File: src/rtl/pipelined_adder_sub.sv
// Pipelined add/subtract unit: WIDTH bits split into STAGES equal slices with a
// registered carry between slices and one global valid/ready enable.
module pipelined_adder_sub #(
    parameter int WIDTH  = 16,
    parameter int STAGES = 4
) (
    input  logic             clk,
    input  logic             rst_n,
    input  logic             in_valid,
    output logic             in_ready,
    input  logic [WIDTH-1:0] A,
    input  logic [WIDTH-1:0] B,
    input  logic             Cin,
    input  logic             Sub,
    output logic             out_valid,
    input  logic             out_ready,
    output logic [WIDTH-1:0] Sum,
    output logic             Cout,
    output logic             Ovf
);

    localparam int SEG = WIDTH / STAGES;

    if (WIDTH % STAGES != 0) begin : g_param_check
        $error("pipelined_adder_sub: WIDTH (%0d) must be a multiple of STAGES (%0d)", WIDTH, STAGES);
    end

    // a/b carry the operands (b already inverted for subtract) until their slice is
    // consumed; sum collects finished slices so the full word leaves together.
    typedef struct packed {
        logic             valid;
        logic             sub;
        logic             carry;
        logic [WIDTH-1:0] a;
        logic [WIDTH-1:0] b;
        logic [WIDTH-1:0] sum;
    } stage_t;

    stage_t       r_stage     [STAGES];
    stage_t       w_stage_in  [STAGES];
    stage_t       w_stage_out [STAGES];
    logic [SEG:0] w_slice     [STAGES];
    logic         w_adv;

    always_comb begin
        w_stage_in[0].valid = in_valid;
        w_stage_in[0].sub   = Sub;
        w_stage_in[0].carry = Cin ^ Sub;
        w_stage_in[0].a     = A;
        w_stage_in[0].b     = Sub ? ~B : B;
        w_stage_in[0].sum   = '0;
        for (int k = 1; k < STAGES; k++) begin
            w_stage_in[k] = r_stage[k-1];
        end
    end

    // NOTE: every combinational output is assigned on every path (copy first, then
    // overwrite the slice) so no latch is inferred.
    always_comb begin
        for (int k = 0; k < STAGES; k++) begin
            w_slice[k] = {1'b0, w_stage_in[k].a[k*SEG +: SEG]}
                       + {1'b0, w_stage_in[k].b[k*SEG +: SEG]}
                       + {{SEG{1'b0}}, w_stage_in[k].carry};
            w_stage_out[k]                    = w_stage_in[k];
            w_stage_out[k].sum[k*SEG +: SEG]  = w_slice[k][SEG-1:0];
            w_stage_out[k].carry              = w_slice[k][SEG];
        end
    end

    assign w_adv = !r_stage[STAGES-1].valid || out_ready;

    // NOTE: data registers are reset along with the valid bits so Sum/Cout/Ovf read 0
    // during and right after reset; non-blocking assignments keep the shift race-free.
    always_ff @(posedge clk or negedge rst_n) begin
        if (!rst_n) begin
            for (int k = 0; k < STAGES; k++) begin
                r_stage[k] <= '0;
            end
        end else if (w_adv) begin
            for (int k = 0; k < STAGES; k++) begin
                r_stage[k] <= w_stage_out[k];
            end
        end
    end

    assign in_ready  = w_adv;
    assign out_valid = r_stage[STAGES-1].valid;
    assign Sum       = r_stage[STAGES-1].sum;
    assign Cout      = r_stage[STAGES-1].carry ^ r_stage[STAGES-1].sub;
    // Carry into the MSB is recovered as a ^ b ^ sum at that bit.
    assign Ovf       = r_stage[STAGES-1].a[WIDTH-1] ^ r_stage[STAGES-1].b[WIDTH-1]
                     ^ r_stage[STAGES-1].sum[WIDTH-1] ^ r_stage[STAGES-1].carry;

endmodule
File: config.mk
export PLATFORM = ihp-sg13g2
export DESIGN_NAME = pipelined_adder_sub
export DESIGN_NICKNAME = d
export VERILOG_FILES = /design/src/rtl/pipelined_adder_sub.sv
export SDC_FILE = /design/constraint.sdc
export NUM_CORES = 1
export LEC_CHECK = 0
export BUFFER_PORTS_ARGS = -buffer_cell sg13g2_buf_4
export CAP_MARGIN = 20
export CORE_ASPECT_RATIO = 0.5
export CORE_UTILIZATION = 53
export CTS_BUF_LIST = sg13g2_buf_8
export CTS_CLUSTER_DIAMETER = 50
export DETAILED_ROUTE_END_ITERATION = 8
export GPL_TIMING_DRIVEN = 0
export HOLD_SLACK_MARGIN = 0.02
export PLACE_DENSITY = 0.81
export RECOVER_POWER = 25
export SLEW_MARGIN = 20
export SYNTH_ARGS = -nofsm -noshare
export SYNTH_HDL_FRONTEND = slang
export SYNTH_SLANG_ARGS = --single-unit
File: constraint.sdc
create_clock -name clk -period 0.9 [get_ports clk]
set_clock_uncertainty 0.05 [all_clocks]
set_input_delay 0.09 -clock clk [delete_from_list [all_inputs] [get_ports clk]]
set_output_delay 0.09 -clock clk [all_outputs]
set_load 0.1 [all_outputs]
Word-level counts from Yosys, hierarchy flattened:

Index checks and enable logic that the tools add are counted.

* bitwise gates (word level): 6
* reductions and logical operators: 2
* multiplexer cells: 1
* add/sub/neg operators: 8

Operators with widths (number)
* $add A4 B4 Y5: 4
* $add A5 B1 Y5: 4
* $mux W16: 1
* $not A16 Y16: 1
* $xor A1 B1 Y1: 5
* $logic_not A1 Y1: 1
* $logic_or A1 B1 Y1: 1

* flip-flop bits (word level): 180
* input port bits: 38

Depth between registers and ports, before layout:

* depth after elaboration: 4
* gate-level depth with buffers: 6
* mapped depth without buffers: 6

Least setup slack after synthesis:

OpenSTA, ideal clock, no wires.

* path kind: register to register
* start point: register r_stage (netlist bit out_valid)
* end point: register r_stage[128] in the netlist's numbering
* period minus slack after synthesis: 1362 ps
* stages on the path, launching flop included: 6
* buffers on the path: 2
* data arrival time: 1176 ps
* setup slack: -462 ps
* required time: 714 ps
* cell sequence: dfrbpq_1 nor2b_1 inv_1 buf_4 buf_2 o21ai_1

* word-level cells in the longest chain between the ends: 2

Ends and longest elaborated chain
* start: declaration: RTL line 39 `stage_t r_stage [STAGES];`
* start signal: indexed assignment: RTL line 81 `r_stage[k] <= w_stage_out[k];`
* $logic_not A1 Y1: RTL line 70 `assign w_adv = !r_stage[STAGES-1].valid || out_ready;`
* $logic_or A1 B1 Y1: RTL line 70
* named net in_ready: RTL line 10 `output logic in_ready,`

The timed path passes the listed nets, and every way through them passes these cells.
A chain may end at the register's enable or synchronous reset.

Worst setup path in the final report:

* start point: register r_stage[142] in the netlist's numbering
* end point: register r_stage[62] in the netlist's numbering

* word-level cells in the longest chain between the ends: 2

Ends and longest elaborated chain
* $add A4 B4 Y5: RTL line 62 `+ {1'b0, w_stage_in[k].b[k*SEG +: SEG]}`
* $add A5 B1 Y5: RTL line 63 `+ {{SEG{1'b0}}, w_stage_in[k].carry};`

No other way between the ends.

==> results.sh <==
export IMPL_hold_path_class="primary input to flip-flop"
export IMPL_synth_yosys_warnings=1
export IMPL_buffers_from_clock_root_to_sink_at_most=2
export IMPL_global_route_usage_total_pct=8.10
export IMPL_slew_limit_headroom_pct=88.3
export IMPL_design_die_area_sq_mm=0.0265
export IMPL_standby_leakage_power_nw=362
export IMPL_routed_via_density=6.37
export IMPL_route_metal4_wl_um=989
export IMPL_cts_clock_pin_slew_for_the_worst_setup_and_hold_paths_ns=0.04
export IMPL_number_of_antenna_violations_at_the_first_check_in_global_routing=0
export IMPL_slew_viol_final=0
export IMPL_core_region_area_sq_mm=0.0155
export IMPL_cp_data_arrival_time_ns=1.31
export IMPL_synthDominantCellAreaShare_pct=59.1
export IMPL_io_buffer_count=56
export IMPL_first_global_vias=3495
export IMPL_n_tap_cell=0
export IMPL_power_frac_clock_pct=12.2
export IMPL_drc=0
export IMPL_sw_frac_of_total_pct=30.8
export IMPL_number_of_different_library_cells_in_the_post_synthesis_netlist=26
export IMPL_total_vias_in_the_final_route=3731
export IMPL_synth_ff_latch_count=102
export IMPL_drt_wirelength_per_cell_um=33.4
export IMPL_tritoncts_clock_tree="built"
export IMPL_power_per_cell_area_mw_per_mm2=1760
export IMPL_number_of_buffers_inserted_during_clock_tree_synthesis=17
export IMPL_critPathRequiredTime_ns=0.95
export IMPL_worst_slack_ns=-0.362
export IMPL_worst_hold_slack_ns=0.0331
export IMPL_internal_power_w=0.0149
export IMPL_cts_root_buffer="buf_8"
export IMPL_violations="fanout limit, setup timing"
export IMPL_final_common_cell="dfrbpq_1"
export IMPL_layout_cells_most_common_list="dfrbpq_1, mux2_1, buf_1"
export IMPL_final_setup_tns_ns=-19.57
export IMPL_synthCells=398
export IMPL_place_hpwl_um=10800
export IMPL_routedLengthmetal2_um=10900
export IMPL_synthTopCellsByArea="dfrbpq_1, mux2_1, xnor2_1, o21ai_1, nand2_1"
export IMPL_worst_slew_pin_transition_ns=0.294
export IMPL_synth_top_area_cell="dfrbpq_1"
export IMPL_share_of_total_power_in_combinational_logic_pct=42.0
export IMPL_htree_levels=4
export IMPL_wire_length_of_the_first_global_routing_pass_um=24200
export IMPL_r2r_start="r_stage[142]"
export IMPL_setup_violations_final=119
export IMPL_drive_above_1_share_pct=28.8
export IMPL_final_fill_count=469
export IMPL_timing_fmax_mhz=793
export IMPL_crit_end="r_stage[62]"
export IMPL_total_metal3_wirelength_after_detailed_routing_um=7740
export IMPL_r2r_worst_path_cells=6
export IMPL_top_layer_reached_by_signal_wires="Metal4"
export IMPL_syn_nets=436
export IMPL_period_share_pct=140
export IMPL_grt_setup_unrepaired="yes"
export IMPL_max_cap_viols=0
export IMPL_worst_r2r_setup_slack_ns=-0.36
export IMPL_ir_drop_v=0.0337
export IMPL_hold_viol=0
export IMPL_chipHeight_um=124
export IMPL_dieWidth_um=214
export IMPL_floorplan_rows=23
export IMPL_netSwitchingPower_w=0.00661
export IMPL_global_placement_routability_congestion=0.460
export IMPL_period_needed_ns=1.26
export IMPL_final_util_pct=78.8
export IMPL_io_pins=58
export IMPL_share_seq_of_total_power_pct=45.8
export IMPL_critical_path_startpoint="r_stage[142]"
export IMPL_yosysSeqAreaShare_pct=59.1
export IMPL_clock_sinks=102
export IMPL_worstSetupStartpointType="flip-flop"
export IMPL_syn2layout_area_growth_pct=44.4
export IMPL_syn_area_sq_mm=0.00845
export IMPL_critical_path_endpoint_type="flip-flop"
export IMPL_total_global_routing_overflow=0
export IMPL_outcome="complete, but fails checks"
export IMPL_synth_avg_cell_area_sq_um=21.2
export IMPL_fanout_violations=1
export IMPL_postRouteWirelength_um=19600
export IMPL_grt_start_max_net_pins=17
export IMPL_drt_first_iter_violations=297
export IMPL_reg2reg_to="r_stage[62]"
export IMPL_drtAntennaViolNets=0
export IMPL_clk_insertion_delay_late_ns=0.23
export IMPL_worst_setup_path_type="flip-flop to flip-flop"
export IMPL_insertedDiodeCount=0
export IMPL_crit_fanout=4
export IMPL_fin_nets=611
export IMPL_firstDrtPassIters=4
export IMPL_ys_flop_type="dfrbpq_1"
export IMPL_starting_utilization_of_the_core_area_pct=54.6
export IMPL_hold_path_depth=3
==> kinds of logic after synthesis <==
logic type	synth area share [%]
compound gates	6.57
xor+xnor	8.25
buf+inv	3.71
flops	59.1
mux	14.0
simple gates	8.35
==> power groups by stage <==
stage | clock (W) | combinational [W] | sequential (W)
detailed placement | 0 | 0.00662 | 0.00975
finish | 0.00261 | 0.00903 | 0.00984
floorplan | 0 | 0.00484 | 0.00955
CTS | 0.00260 | 0.00761 | 0.00969
global placement | 0 | 0.00635 | 0.00969
global route | 0.00280 | 0.00946 | 0.00999
==> per-layer routing <==
| layer | vias to the layer above | track usage, % |
|---|---|---|
| Metal4 | 0 | 0 |
| Metal1 | 1785 | - |
| Metal3 | 169 | 12.5 |
| Metal2 | 1777 | 20.8 |
| Metal5 | - | 0 |
==> state kept, by name (all words and copies together), names as in the netlist <==
name	cells
r_stage	85
Sum	16
out_valid	1
==> synth_stat cells, types with 4 or more instances <==
cell type  count
nand3_1        4
a21oi_1       13
mux2_1        64
nor2_1        14
and2_1         7
inv_1          5
nor3_1         5
xnor2_1       33
nand2_1       39
o21ai_1       39
xor2_1        15
nand2b_1      11
buf_2          6
dfrbpq_1     102
buf_4          5
buf_1         22
==> critical path: stages, from the launching register on <==
cell and delay (ns):
dfrbpq_2 0.20, o21ai_1 0.17, a21oi_2 0.14, o21ai_1 0.15
o21ai_1 0.11, xnor2_1 0.17, a21oi_1 0.13
==> final cells by class <==
class	instances	area, sq um	share of cell area, %
clock buffers	17	401	3.29
repair buffers	156	2670	21.8
clock inverters	15	81.6	0.669
plain buffers	33	753	6.17
flip-flops and latches	102	5010	41.1
multi-input cells	258	3260	26.7
inverters	5	32.7	0.268
==> stage by stage <==
step	worst slack (ns)	instances	total power (W)	area, sq um
after detailed placement	-0.701	489	0.0164	9800
after global routing	-0.414	586	0.0222	12200
final	-0.362	586	0.0215	12200
after CTS	-0.237	572	0.0199	11300
after global placement	-0.231	454	0.0160	9540
after floorplan	-0.174	398	0.0144	8730
==> what timing repair did <==
action	CTS	global route
endpoints found under the hold margin	22	0
setup buffers	29	18
hold buffers	22	0
setup endpoints to repair	112	120
pin swaps	15	28
resized for setup	71	85
==> worst min-delay path by stage <==
stage / start / to
finish: B[4] / r_stage[173]
global route: B[4] / r_stage[173]
CTS: B[10] / r_stage[179]
detailed placement: A[6] / r_stage[191]
global placement: A[6] / r_stage[191]
floorplan: rst_n / Sum[0]
Note: power is estimated with default switching activity, not from simulation.
